`config.mk`:
```
export PLATFORM = ihp-sg13g2
export DESIGN_NAME = uart_loopback_ctrl
export DESIGN_NICKNAME = d
export VERILOG_FILES = /design/src/rtl/uart_pkg.sv /design/src/rtl/sync_fifo.sv /design/src/rtl/uart_loopback_ctrl.sv
export SDC_FILE = /design/constraint.sdc
export NUM_CORES = 1
export LEC_CHECK = 0
export ABC_AREA = 1
export BUFFER_PORTS_ARGS = -buffer_cell sg13g2_buf_2
export CAP_MARGIN = 20
export CORE_MARGIN = 22
export CORE_UTILIZATION = 56
export CTS_CLUSTER_DIAMETER = 80
export DETAILED_ROUTE_END_ITERATION = 7
export PLACE_DENSITY = 0.77
export SLEW_MARGIN = 15
export SYNTH_ARGS = -nofsm -noshare
export SYNTH_HDL_FRONTEND = slang
export SYNTH_SLANG_ARGS = --single-unit
```
`constraint.sdc`:
```
create_clock -name sysclk -period 1 [get_ports sysclk]
set_input_delay 0.3 -clock sysclk [delete_from_list [all_inputs] [get_ports sysclk]]
set_output_delay 0.3 -clock sysclk [all_outputs]
set_load 0.02 [all_outputs]
```
`src/rtl/uart_pkg.sv`:
```
// Shared definitions for the UART loopback path: TX FSM encoding,
// default widths and the FIFO level width helper.
package uart_pkg;

  localparam int DATA_W_DEF = 8;
  localparam int ADDR_W_DEF = 4;

  typedef enum logic [1:0] {
    ST_IDLE = 2'd0,
    ST_SEND = 2'd1,
    ST_GAP  = 2'd2
  } tx_state_t;

  // Level must represent 0..2^addr_w inclusive, hence one extra bit.
  function automatic int level_w(input int addr_w);
    return addr_w + 1;
  endfunction

endpackage

```
`src/rtl/sync_fifo.sv`:
```
// Single-clock circular buffer with a separate occupancy counter.
// Push is accepted when not full, or when a pop frees a slot in the same cycle.
module sync_fifo
  import uart_pkg::*;
#(
  parameter int DATA_W = DATA_W_DEF,
  parameter int ADDR_W = ADDR_W_DEF
) (
  input  logic                        sysclk,
  input  logic                        rst_n,
  input  logic                        push,
  input  logic [DATA_W-1:0]           push_data,
  input  logic                        pop,
  output logic [DATA_W-1:0]           pop_data,
  output logic                        full,
  output logic                        empty,
  output logic [level_w(ADDR_W)-1:0] level,
  output logic [level_w(ADDR_W)-1:0] level_next
);

  localparam int             LW      = level_w(ADDR_W);
  localparam logic [LW-1:0]  DEPTH_L = LW'(2 ** ADDR_W);

  logic [DATA_W-1:0] mem [2 ** ADDR_W];
  logic [ADDR_W-1:0] wr_ptr;
  logic [ADDR_W-1:0] rd_ptr;
  logic              push_ok;
  logic              pop_ok;

  assign full     = (level == DEPTH_L);
  assign empty    = (level == '0);
  assign pop_ok   = pop && !empty;
  assign push_ok  = push && (!full || pop_ok);
  assign pop_data = mem[rd_ptr];

  always_comb begin
    level_next = level;
    if (push_ok && !pop_ok)
      level_next = level + LW'(1);
    else if (pop_ok && !push_ok)
      level_next = level - LW'(1);
  end

  always_ff @(posedge sysclk or negedge rst_n) begin
    if (!rst_n) begin
      wr_ptr <= '0;
      rd_ptr <= '0;
      level  <= '0;
    end else begin
      if (push_ok)
        wr_ptr <= wr_ptr + ADDR_W'(1);
      if (pop_ok)
        rd_ptr <= rd_ptr + ADDR_W'(1);
      level <= level_next;
    end
  end

  // Storage needs no reset: only entries between the pointers are ever read.
  always_ff @(posedge sysclk) begin
    if (push_ok)
      mem[wr_ptr] <= push_data;
  end

endmodule

```
`src/rtl/uart_loopback_ctrl.sv`:
```
// Buffers received bytes in a FIFO and replays them in order to the
// transmitter, flagging any byte dropped because the FIFO was full.
//
// state   | meaning
// --------+--------------------------------------------------------------
// ST_IDLE | waiting for data; pops the head into tx_data when non-empty
// ST_SEND | tx_en_sig high, holding tx_data until tx_done_sig
// ST_GAP  | one cycle with tx_en_sig low so the transmitter re-arms
module uart_loopback_ctrl
  import uart_pkg::*;
#(
  parameter int DATA_W = DATA_W_DEF,
  parameter int ADDR_W = ADDR_W_DEF
) (
  input  logic                        sysclk,
  input  logic                        rst_n,
  input  logic                        rx_done_sig,
  input  logic [DATA_W-1:0]           rx_data,
  output logic                        rx_en_sig,
  input  logic                        tx_done_sig,
  output logic                        tx_en_sig,
  output logic [DATA_W-1:0]           tx_data,
  output logic [level_w(ADDR_W)-1:0] fifo_level,
  output logic                        overflow
);

  localparam int            LW      = level_w(ADDR_W);
  localparam logic [LW-1:0] DEPTH_L = LW'(2 ** ADDR_W);

  tx_state_t         state;
  logic              pop;
  logic              full;
  logic              empty;
  logic [DATA_W-1:0] head;
  logic [LW-1:0]     level_next;

  assign pop = (state == ST_IDLE) && !empty;

  sync_fifo #(
    .DATA_W (DATA_W),
    .ADDR_W (ADDR_W)
  ) u_fifo (
    .sysclk     (sysclk),
    .rst_n      (rst_n),
    .push       (rx_done_sig),
    .push_data  (rx_data),
    .pop        (pop),
    .pop_data   (head),
    .full       (full),
    .empty      (empty),
    .level      (fifo_level),
    .level_next (level_next)
  );

  always_ff @(posedge sysclk or negedge rst_n) begin
    if (!rst_n) begin
      state     <= ST_IDLE;
      tx_en_sig <= 1'b0;
      tx_data   <= '0;
    end else begin
      case (state)
        ST_IDLE: begin
          if (!empty) begin
            tx_data   <= head;
            tx_en_sig <= 1'b1;
            state     <= ST_SEND;
          end
        end
        ST_SEND: begin
          if (tx_done_sig) begin
            tx_en_sig <= 1'b0;
            state     <= ST_GAP;
          end
        end
        ST_GAP: begin
          state <= ST_IDLE;
        end
        default: begin
          tx_en_sig <= 1'b0;
          state     <= ST_IDLE;
        end
      endcase
    end
  end

  // A pop in the same cycle frees a slot, so a push at full is only a drop without one.
  always_ff @(posedge sysclk or negedge rst_n) begin
    if (!rst_n) begin
      overflow  <= 1'b0;
      rx_en_sig <= 1'b0;
    end else begin
      if (rx_done_sig && full && !pop)
        overflow <= 1'b1;
      rx_en_sig <= (level_next < DEPTH_L);
    end
  end

endmodule

```
==> impl_results.md, run 1 <==
* CTS tree: built
* Post-DP Area at 18,100 um2
* Post-synthesis cell area at 15,700 um2
* Die ar. at 44,700 um2
* Fin worst setup slack at -0.267 ns
* Failing checks: fanout limit, setup timing
* Buf/Inv on CP at 4
* H-tree levels at 5
* Final hold viol count at 0
* CTS sink cnt at 154
* Max Cap Viol at 0
* Crit path cell chain: nor2_2 -> nor2_2 -> nor2b_2 -> nor3_2 -> buf_8 -> buf_16 -> buf_8 -> nand3_1 -> buf_8 -> nand2_2 -> nand2_2
* N_taps at 0
* Switching share of total power at 0.311
* Fmax achieved at 789 MHz
* Largest net degree at the start of global routing at 17
* Design area at 21,500 um2
* Relative slew slack at 0.919
* Area share of the largest cell type after synthesis at 0.480
* Setup-failing EPs final at 155
* Pins Over Slew Limit at 0
* Nets at 1,403
* Sw power at 10.7 mW
* Kind of critical path: flip-flop to flip-flop
* Clock Skews at 0.0102 ns
* Die Height at 212 um
* Routed WL at 38.5 mm
* Root Driver: buf_8
* CTS buffer count at 49
* Core ar. at 27,800 um2
* HP Start: tx_done_sig
* CP Max Fanout at 8
* Worst-case reg-to-reg path depth at 11
* Initial Util at 0.566
* Router iterations before antenna repair at 5
* First-pass GRT wire length at 57.9 mm
* Slowest-stage cell, CP: dfrbpq_1
* R2R setup slack at -0.27 ns
* Synth Instances at 1,046
* Post-synthesis cell type with the largest combined area: dfrbpq_1
* HP Class: input port to flip-flop
* Hold-fix buffers, CTS at 0
* Sequential Power Share at 0.393
* Vias in the first global route at 8,358
* Pwr Density at 1610 nW/um2
* Cell Rows at 44
* RR Startpoint: state[1]$_DFFE_PN0P_
* Final HPWL DP at 25.6 mm
* YS warnings at 1
* Synth Register Bits at 154
* R2r endpoint: u_fifo.mem[14][5]$_DFFE_PP_
* Worst-Margin Slew at 0.204 ns
* N_diodes at 0
* P&R area growth vs syn at 36.9%
* Die Span X at 212 um
* Combinational power share at 0.406
* Top cell by count, worst path: buf_8
* Area contributors post-synth: dfrbpq_1, nand2_1, nand4_1
* Clock power frac at 0.201
* Longest Clk Path Bufs at 3
* Setup repair after global routing missed its margin: true
* Num ports at 28
* DRC Markers at 0
* Final setup TNS at -29.16 ns
* Max-fanout violation count at 1
* Worst EP required at 1.26 ns
* Sequential element share of the synthesized area at 0.480
* GRT Util Overall at 0.113
* Worst path arrival time at 1.52 ns
* Cell family with most CP delay: simple AND/OR/NAND/NOR gates
* Vias at 8,631
* Share of cells above drive strength 1 at 0.351
* Synthesized area per cell at 15.0 um2
* Pwr Total at 34.5 mW
* Min Tclk post-route at 1.27 ns
* Pint at 23.8 mW
* Initial antenna violation count at 0
* Hold depth at 2
* Port bufs at 27
* Routed Antenna Nets at 0
* Clock slew at reported path FFs at 0.03 ns
* Placer Congestion at 0.507
* 1st-iter DRT viols at 703
* P_leak at 617 nW
* Wire per inst at 27.6 um
* Hold Path Sink: state[0]$_DFFE_PN0P_
* Period utilisation layout at 1.27
* Final Core Density at 0.775
* Synth cell types at 26
* Max rail drop VDD at 50.6 mV
* Slowest stage delay, CP at 0.18 ns
* Overflow after GRT at 0
* Worst setup SP type: flip-flop
* Outcome: finished, violations left
* Crit end category: flip-flop
* Number of vias per cell at 6.19
* Clock Latency Late Sink at 0.38 ns
## metal layers
layer / wire (um) / GRT usage
Metal2: 19400 / 0.290
Metal3: 16300 / 0.171
Metal4: 2760 / 0.00329
Metal5: 99 / 0
## state kept, by name (all words and copies together), names as in the netlist
| name | cells |
|---|---|
| state | 2 |
| tx_en_sig | 1 |
| tx_data | 8 |
| overflow | 1 |
| u_fifo.level | 5 |
| u_fifo.mem | 128 |
| rx_en_sig | 1 |
| u_fifo.wr_ptr | 4 |
| u_fifo.rd_ptr | 4 |
## repair_timing
action / in CTS / in global routing
resized for setup: 260 / 61
endpoints found under the setup margin: 150 / 164
pin swaps: 53 / 5
setup buffers: 26 / 2
## power by group through the flow
stage | Sequential, mW | Combinational [mW] | Clock (mW)
2_1_floorplan | 13.1 | 6.73 | 0
3_3_place_gp | 13.3 | 10.5 | 0
3_5_place_dp | 13.3 | 10.8 | 0
4_1_cts | 13.5 | 13.2 | 6.91
5_1_grt | 13.8 | 15.0 | 7.27
6_report | 13.6 | 14.0 | 6.94
## stage by stage
| stage | hold slack [ns] | worst slack [ns] | cells |
|---|---|---|---|
| finish | 0.0893 | -0.267 | 1395 |
| global placement | 0.272 | -0.169 | 1311 |
| global route | 0.0559 | -0.371 | 1395 |
| detailed placement | 0.277 | -0.425 | 1314 |
| CTS | 0.0637 | -0.240 | 1393 |
| floorplan | 0.263 | -0.0301 | 1173 |
## layout make-up
cell class              instances  area, um2
flip-flops and latches        154       7560
multi-input cells             759       7370
fillers                      1027       6260
repair buffers                273       3960
clock buffers                  49       1500
tie cells                     128        929
inverters                      26        167
clock inverters                 6       32.7
## cell families after synthesis
family / count (synthesis) / synth area share
buffers and inverters: 132 / 0.107
and+or+nand+nor: 730 / 0.392
muxes: 1 / 0.00115
other: 1 / 0.000462
DFF: 154 / 0.480
xor gates and xnor gates: 8 / 0.00739
AOI/OAI and AO/OA: 20 / 0.0120
## Yosys cell counts (all sizes together)
cell	n
a21o	2
a21oi	11
buf	106
dfrbpq	154
inv	26
mux2	1
nand2	367
nand2b	48
nand3	110
nand4	129
nor2	45
nor2b	24
nor3	7
o21ai	7
tiehi	1
xnor2	6
xor2	2
## worst max path at each step
stage	cells past startpoint	slack [ns]	endpoint	startpoint
after floorplan	9	-0.03	u_fifo.mem[12][0]$_DFFE_PP_	u_fifo.level[1]$_DFFE_PN0P_
after global placement	9	-0.17	u_fifo.mem[4][5]$_DFFE_PP_	rx_done_sig
after detailed placement	9	-0.42	u_fifo.mem[15][2]$_DFFE_PP_	rx_done_sig
after CTS	11	-0.24	u_fifo.mem[12][4]$_DFFE_PP_	state[1]$_DFFE_PN0P_
after global routing	12	-0.37	u_fifo.mem[12][4]$_DFFE_PP_	u_fifo.level[2]$_DFFE_PN0P_
final	11	-0.27	u_fifo.mem[14][5]$_DFFE_PP_	state[1]$_DFFE_PN0P_
## cells in the final DEF (no fill, tap or decap), types with 3 or more instances in the layout
cell        n
a21oi_1    11
buf_1      99
buf_16     30
buf_2      69
buf_4      18
buf_8     106
dfrbpq_1  148
dfrbpq_2    6
inv_1      24
inv_2       5
inv_4       3
nand2_1   136
nand2_2   231
nand2b_1   48
nand3_1   110
nand4_1   129
nor2_1     30
nor2_2     15
nor2b_1    22
nor3_2      5
o21ai_1     7
tiehi     128
xnor2_1     6
No activity file was read; power rests on OpenSTA's default activity.
==> run 2, diff against run 1 <==
Settings changed: BUFFER_PORTS_ARGS -buffer_cell sg13g2_buf_2 to default, CORE_UTILIZATION 56 to 57, DONT_BUFFER_PORTS from default to 1.
==> run 2 against run 1 <==
Effect of this change: flip-flop and latch count is the same; sequential power is essentially flat; routed wire length grew 1.7%; sequential share of layout area grew 0.66 points; register-to-register slack is essentially flat; critical path depth stayed put; clock skew is 0.0048 ns lower; largest power group is now sequential cells; die area is 1.4% lower; fmax is 0.62% higher; largest cell class unchanged; non-clock buffer count fell by 27; the run still ends with fanout limit, setup timing unresolved; via count decreased by 1.3%; global-route usage is 0.44 points lower.
==> impl_results.md, run 2 (synthesized netlist as in run 1, its figures left out) <==
* Router iterations before antenna repair at 4 (-1)
* 1st-iter DRT viols at 704 (+0.14%)
* Pwr Density at 1630 nW/um2 (+1.7%)
* Most frequent cells in the layout: nand2_2, nand2_1, dfrbpq_1
* Max-fanout violation count at 2 (+1)
* Largest net degree at the start of global routing at 27 (+10)
* Worst setup SP type: flip-flop
* Largest register FFs at 128 (unchanged)
* Pins Over Slew Limit at 0 (unchanged)
* Routed Antenna Nets at 0 (unchanged)
* Clock Latency Late Sink at 0.38 ns (about the same)
* Longest Clk Path Bufs at 3 (unchanged)
* DRC Markers at 0 (unchanged)
* Clock slew at reported path FFs at 0.03 ns (about the same)
* Setup repair after global routing missed its margin: true
* P&R area growth vs syn at 34.6%
* Initial antenna violation count at 0 (unchanged)
* Worst slack at placement at -0.209 ns (+0.216 ns)
* Biggest regs: u_fifo.mem (128), tx_data (8), u_fifo.level (5)
* Max Cap Viol at 0 (unchanged)
* Die ar. at 44,100 um2 (-1.4%)
* Min Tclk post-route at 1.26 ns (-0.00775 ns)
* Worst EP required at 1.25 ns (about the same)
* Clock Skews at 0.00542 ns (-0.00480 ns)
* Wire per inst at 28.6 um (+3.7%)
* Commonest non-fill, non-tap cell in the layout: nand2_2
* Relative slew slack at 0.769 (-0.149)
* GRT Util Overall at 0.108 (-0.00440)
* H-tree levels at 5 (unchanged)
* N_diodes at 0 (unchanged)
* Initial Util at 0.584 (+0.0182)
* CTS buffer count at 49 (unchanged)
* Routed WL at 39.2 mm (+1.7%)
* Number of vias per cell at 6.23 (+0.67%)
* Vias at 8,521 (-1.3%)
* Nets at 1,376 (-1.9%)
* Share of cells above drive strength 1 at 0.333 (-0.0187)
* Worst-Margin Slew at 0.578 ns (+0.374 ns)
* Overflow after GRT at 0 (unchanged)
* Switching share of total power at 0.311 (about the same)
* Outcome: finished, violations left
* Pwr Total at 34.5 mW (about the same)
* Combinational power share at 0.398 (-0.008)
* Pint at 23.8 mW (about the same)
* Die Height at 210 um (-0.70%)
* N_taps at 0 (unchanged)
* Cell Rows at 43 (-2.3%)
* Placer Congestion at 0.491 (-3.3%)
* Crit end category: flip-flop
* CP Max Fanout at 6 (-2)
* Root Driver: buf_8
* Final hold viol count at 0 (unchanged)
* Setup-failing EPs final at 153 (-1.3%)
* Worst path arrival time at 1.51 ns (about the same)
* Clock power frac at 0.202 (about the same)
* Die Span X at 210 um (-0.70%)
* Sequential Power Share at 0.400 (+0.007)
* Fin worst setup slack at -0.259 ns (+0.00776 ns)
* HP Class: input port to flip-flop
* P_leak at 573 nW (-7.2%)
* Core ar. at 26,900 um2 (-3.1%)
* Max rail drop VDD at 54.7 mV (+8.0%)
* Vias in the first global route at 7,893 (-5.6%)
* Period utilisation layout at 1.26 (-0.00775)
* Final Core Density at 0.786 (+0.0114)
* CTS tree: built
* Kind of critical path: flip-flop to flip-flop
* CTS sink cnt at 154 (unchanged)
* Fmax achieved at 794 MHz (+0.62%)
* Failing checks: fanout limit, setup timing
* Biggest register: u_fifo.mem
* Final HPWL DP at 24.6 mm (-3.8%)
* First-pass GRT wire length at 54.9 mm (-5.2%)
* Num ports at 28 (unchanged)
* Port bufs at 0 (-100%)
* Sw power at 10.7 mW (about the same)
## run 2: per-layer routing
metal | wire, um | vias up | global-route usage
Metal4 | 3010 | 8 | 0.00650
Metal3 | 16500 | 462 | 0.170
Metal5 | 88 | - | 0
Metal2 | 19600 | 3940 | 0.269
Metal1 | - | 4111 | -
## run 2: critical path, cell delays in order (launching register included)
cell and delay (ns):
dfrbpq_2 0.19, nor2_2 0.08, nand3_1 0.14, nor2b_2 0.12
nor3_2 0.06, buf_8 0.10, buf_1 0.09, buf_8 0.08
nand3_1 0.05, buf_4 0.11, nand2_1 0.07, nand2_1 0.05
## run 2: stage by stage
step / setup TNS, ns / instance area (um2) / hold slack [ns] / cells
finish: -24.71 / 21200 / 0.0368 / 1368
global route: -33.40 / 21200 / -0.000732 / 1368
CTS: -17.50 / 20000 / 0.0160 / 1344
detailed placement: -14.14 / 17500 / 0.276 / 1275
global placement: -9.70 / 17500 / 0.274 / 1275
floorplan: -2.70 / 16700 / 0.263 / 1173
## run 2: power groups by stage
stage	clock network (mW)	logic, mW	registers (mW)
floorplan	0	6.73	13.1
global placement	0	9.97	13.5
detailed placement	0	10.2	13.5
CTS	6.94	11.6	13.6
global route	7.27	14.6	14.0
finish	6.97	13.7	13.8
## run 2: area by class of cell
type / instances / area [um2]
tie cells: 128 / 929
clock buffers: 49 / 1500
inverters: 26 / 171
multi-input cells: 759 / 7290
flip-flops and latches: 154 / 7570
repair buffers: 246 / 3660
clock inverters: 6 / 32.7
fillers: 1010 / 5760
## run 2: path summary, 6_finish.rpt
check / start / end / slack [ns] / depth (start not counted)
worst max-delay path: u_fifo.level[0]$_DFFE_PN0P_ / u_fifo.mem[7][6]$_DFFE_PP_ / -0.26 / 11
worst min-delay path: rx_data[7] / u_fifo.mem[1][7]$_DFFE_PP_ / 0.04 / 2
worst max register to register: u_fifo.level[0]$_DFFE_PN0P_ / u_fifo.mem[7][6]$_DFFE_PP_ / -0.26 / 11
worst min register to register: u_fifo.mem[10][7]$_DFFE_PP_ / u_fifo.mem[10][7]$_DFFE_PP_ / 0.29 / 2
max in group asynchronous: rst_n / tx_data[4]$_DFFE_PN0P_ / 0.04 / 1
min in group asynchronous: rst_n / tx_data[1]$_DFFE_PN0P_ / 0.66 / 1
## run 2: repair_timing
item / in CTS / in global routing
setup buffers: 16 / 18
hold endpoints to repair: 2 / 28
pin swaps: 41 / 40
gates resized for setup: 171 / 163
endpoints found under the setup margin: 155 / 163
hold buffers: 1 / 9
==> run 3, diff against run 2 <==
Settings changed: CORE_UTILIZATION 57 to 30, PLACE_DENSITY 0.77 to 0.45, TNS_END_PERCENT from default to 1.
==> run 3 against run 2 <==
Effect of this change: die area increased by 69%; global-route usage decreased by 3.9 points; fmax increased by 9.8%; count of clock-buffer cells in the layout increased by 1; via count decreased by 12%; critical path depth unchanged; the flow still finishes with violations (fanout limit, setup timing); routed wire length decreased by 2.3%; cell count decreased by 1.8%; critical endpoint is now u_fifo.level[4]$_DFF_PN0_; non-clock buffer count decreased by 25; final area decreased by 6.8%; register-to-register slack improved by 0.11 ns.
==> impl_results.md, run 3 (synthesized netlist as in run 1, its figures left out) <==
* N_diodes at 0 (unchanged)
* Longest Clk Path Bufs at 3 (unchanged)
* R2r endpoint: u_fifo.level[4]$_DFF_PN0_
* Die Height at 273 um (+30%)
* 1st-iter DRT viols at 301 (-57%)
* Root Driver: buf_8
* Initial Util at 0.303 (-0.281)
* Placer Congestion at 0.458 (-6.6%)
* P&R area growth vs syn at 25.5%
* Min Hold Slack at 0.0258 ns (-0.0110 ns)
* H-tree levels at 5 (unchanged)
* Placed Instances at 1,269 (-0.47%)
* Clock Latency Late Sink at 0.38 ns (about the same)
* Critical Path Start: u_fifo.level[1]$_DFFE_PN0P_
* Final hold viol count at 0 (unchanged)
* Crit end category: flip-flop
* Max-fanout violation count at 1 (-1)
* Clock slew at reported path FFs at 0.03 ns (about the same)
* DRC Markers at 0 (unchanged)
* Initial antenna violation count at 0 (unchanged)
* Clock Skews at 0.0145 ns (+0.00908 ns)
* Pins Over Slew Limit at 0 (unchanged)
* CTS tree: built
* RR Startpoint: u_fifo.level[1]$_DFFE_PN0P_
* Worst EP required at 1.26 ns (about the same)
* Final Core Density at 0.381 (-0.405)
* Pwr Density at 1610 nW/um2 (-1.1%)
* Max Cap Viol at 0 (unchanged)
* Number of vias per cell at 5.57 (-11%)
* Area of the multi-input gates at 6610 um2 (-9.3%)
* Pint at 22.3 mW (-6.2%)
* HP Class: input port to asynchronous set/reset pin
* Die Span X at 273 um (+30%)
* Clock power frac at 0.220 (+0.018)
* Fin worst setup slack at -0.147 ns (+0.112 ns)
* Commonest non-fill, non-tap cell in the layout: nand2_1
* Overflow after GRT at 0 (unchanged)
* GRT Util Overall at 0.0693 (-0.0390)
* Cell Rows at 60 (+40%)
* CP Max Fanout at 3 (-3)
* Setup-failing EPs final at 149 (-2.6%)
* First-pass GRT wire length at 57.1 mm (+4.1%)
* Pwr Total at 31.8 mW (-7.8%)
* Core ar. at 51,800 um2 (+93%)
* Die ar. at 74,500 um2 (+69%)
* Max rail drop VDD at 45.6 mV (-17%)
* Wire per inst at 28.5 um (-0.59%)
* Routed WL at 38.3 mm (-2.3%)
* CTS sink cnt at 154 (unchanged)
* Relative slew slack at 0.889 (+0.120)
* Num ports at 28 (unchanged)
* Failing checks: fanout limit, setup timing
* Routed Antenna Nets at 0 (unchanged)
* Switching share of total power at 0.299 (-0.0119)
* Worst slack at placement at -0.243 ns (-0.0341 ns)
* Biggest regs: u_fifo.mem (128), tx_data (8), u_fifo.level (5)
* FILL cells at 3,347 (+230%)
* Nets at 1,351 (-1.8%)
* Port bufs at 0 (unchanged)
* Cell Count, Final, Fillers Out at 1,344 (-1.8%)
* Kind of critical path: flip-flop to flip-flop
* Reg area at 7560 um2 (about the same)
* R2R setup slack at -0.15 ns (+0.11 ns)
* Vias in the first global route at 7,965 (+0.91%)
* Largest register FFs at 128 (unchanged)
* Gr busiest metal: Metal2
* N_taps at 0 (unchanged)
* Outcome: finished, violations left
* Worst setup SP type: flip-flop
* GRT Metal3 Usage at 0.123 (-0.0469)
* Combinational power share at 0.357 (-0.041)
* CTS buffer count at 49 (unchanged)
* Sequential Power Share at 0.424 (+0.024)
* Setup repair after global routing missed its margin: true
* Worst path arrival time at 1.41 ns (-0.10 ns)
* Worst-Margin Slew at 0.278 ns (-0.300 ns)
* Worst-case reg-to-reg path depth at 11 (unchanged)
* Final HPWL DP at 27.6 mm (+12%)
* Share of cells above drive strength 1 at 0.184 (-0.149)
* Biggest register: u_fifo.mem
* Metal4 Use GR at 0 (-0.00650)
* GR Util Metal2 at 0.157 (-0.111)
* Period utilisation layout at 1.15 (-0.112)
* Fmax achieved at 872 MHz (+9.8%)
* Vias at 7,483 (-12%)
* Sw power at 9.51 mW (-11%)
* Most frequent cells in the layout: nand2_1, dfrbpq_1, nand4_1
* P_leak at 2120 nW (+270%)
* Min Tclk post-route at 1.15 ns (-0.112 ns)
* Largest net degree at the start of global routing at 25 (-7.4%)
* Router iterations before antenna repair at 4 (unchanged)
==> run 3: cell types whose count changed in the layout (fill, tap and decap cells not counted), sizes merged <==
cell and change:
dlygate4sd3 -2, buf -22
==> run 3: per-layer routing <==
layer   wire, um  up-vias  share of wire
Metal5        18        -        0.00047
Metal4       479        2          0.013
Metal3     18500       82           0.48
Metal2     19200     3337           0.50
Metal1         -     4062              -
==> run 3: area by class of cell <==
cell class,instances,area share
Tie cell,128,0.0471
Multi-Input combinational cell,759,0.335
Timing Repair Buffer,221,0.147
Inverter,26,0.00846
Clock inverter,6,0.00166
Clock buffer,50,0.0766
Sequential cell,154,0.384
==> run 3: power groups by stage <==
stage               sequential, mW  clock, mW  combinational [mW]
floorplan                     13.1          0                6.65
global placement              13.5          0                10.7
detailed placement            13.5          0                10.7
CTS                           13.5       7.10                11.2
global route                  13.7       7.41                12.6
finish                        13.5       6.99                11.4
==> run 3: repair_timing <==
item                                    4_1_cts  5_1_grt
endpoints found under the setup margin      155      161
endpoints found under the hold margin         5        4
hold buffers                                  3        5
setup buffers                                11        2
resized for setup                            46       48
pin swaps                                    19       15
==> run 3: how the worst max path moves through the flow <==
stage | endpoint | slack (ns) | depth (start not counted)
floorplan | u_fifo.mem[12][0]$_DFFE_PP_ | -0.03 | 9
global placement | u_fifo.mem[3][2]$_DFFE_PP_ | -0.26 | 7
detailed placement | u_fifo.mem[3][2]$_DFFE_PP_ | -0.24 | 7
CTS | u_fifo.mem[8][6]$_DFFE_PP_ | -0.19 | 10
global route | u_fifo.mem[8][7]$_DFFE_PP_ | -0.28 | 10
finish | u_fifo.level[4]$_DFF_PN0_ | -0.15 | 11
==> run 3: critical path, cell delays in order (launching register included) <==
cell	delay, ns
dfrbpq_2	0.18
nor2_2	0.06
nand3_1	0.14
nor2b_2	0.11
buf_1	0.09
buf_1	0.06
buf_2	0.08
nor2_2	0.05
nand3_1	0.07
nand2_1	0.07
o21ai_1	0.06
inv_1	0.05
==> run 3: metrics by stage <==
stage / TNS [ns] / area [um2]
floorplan: -2.99 / 16600
global placement: -18.88 / 17600
detailed placement: -18.78 / 17600
CTS: -18.79 / 19500
global route: -31.76 / 19700
finish: -14.54 / 19700
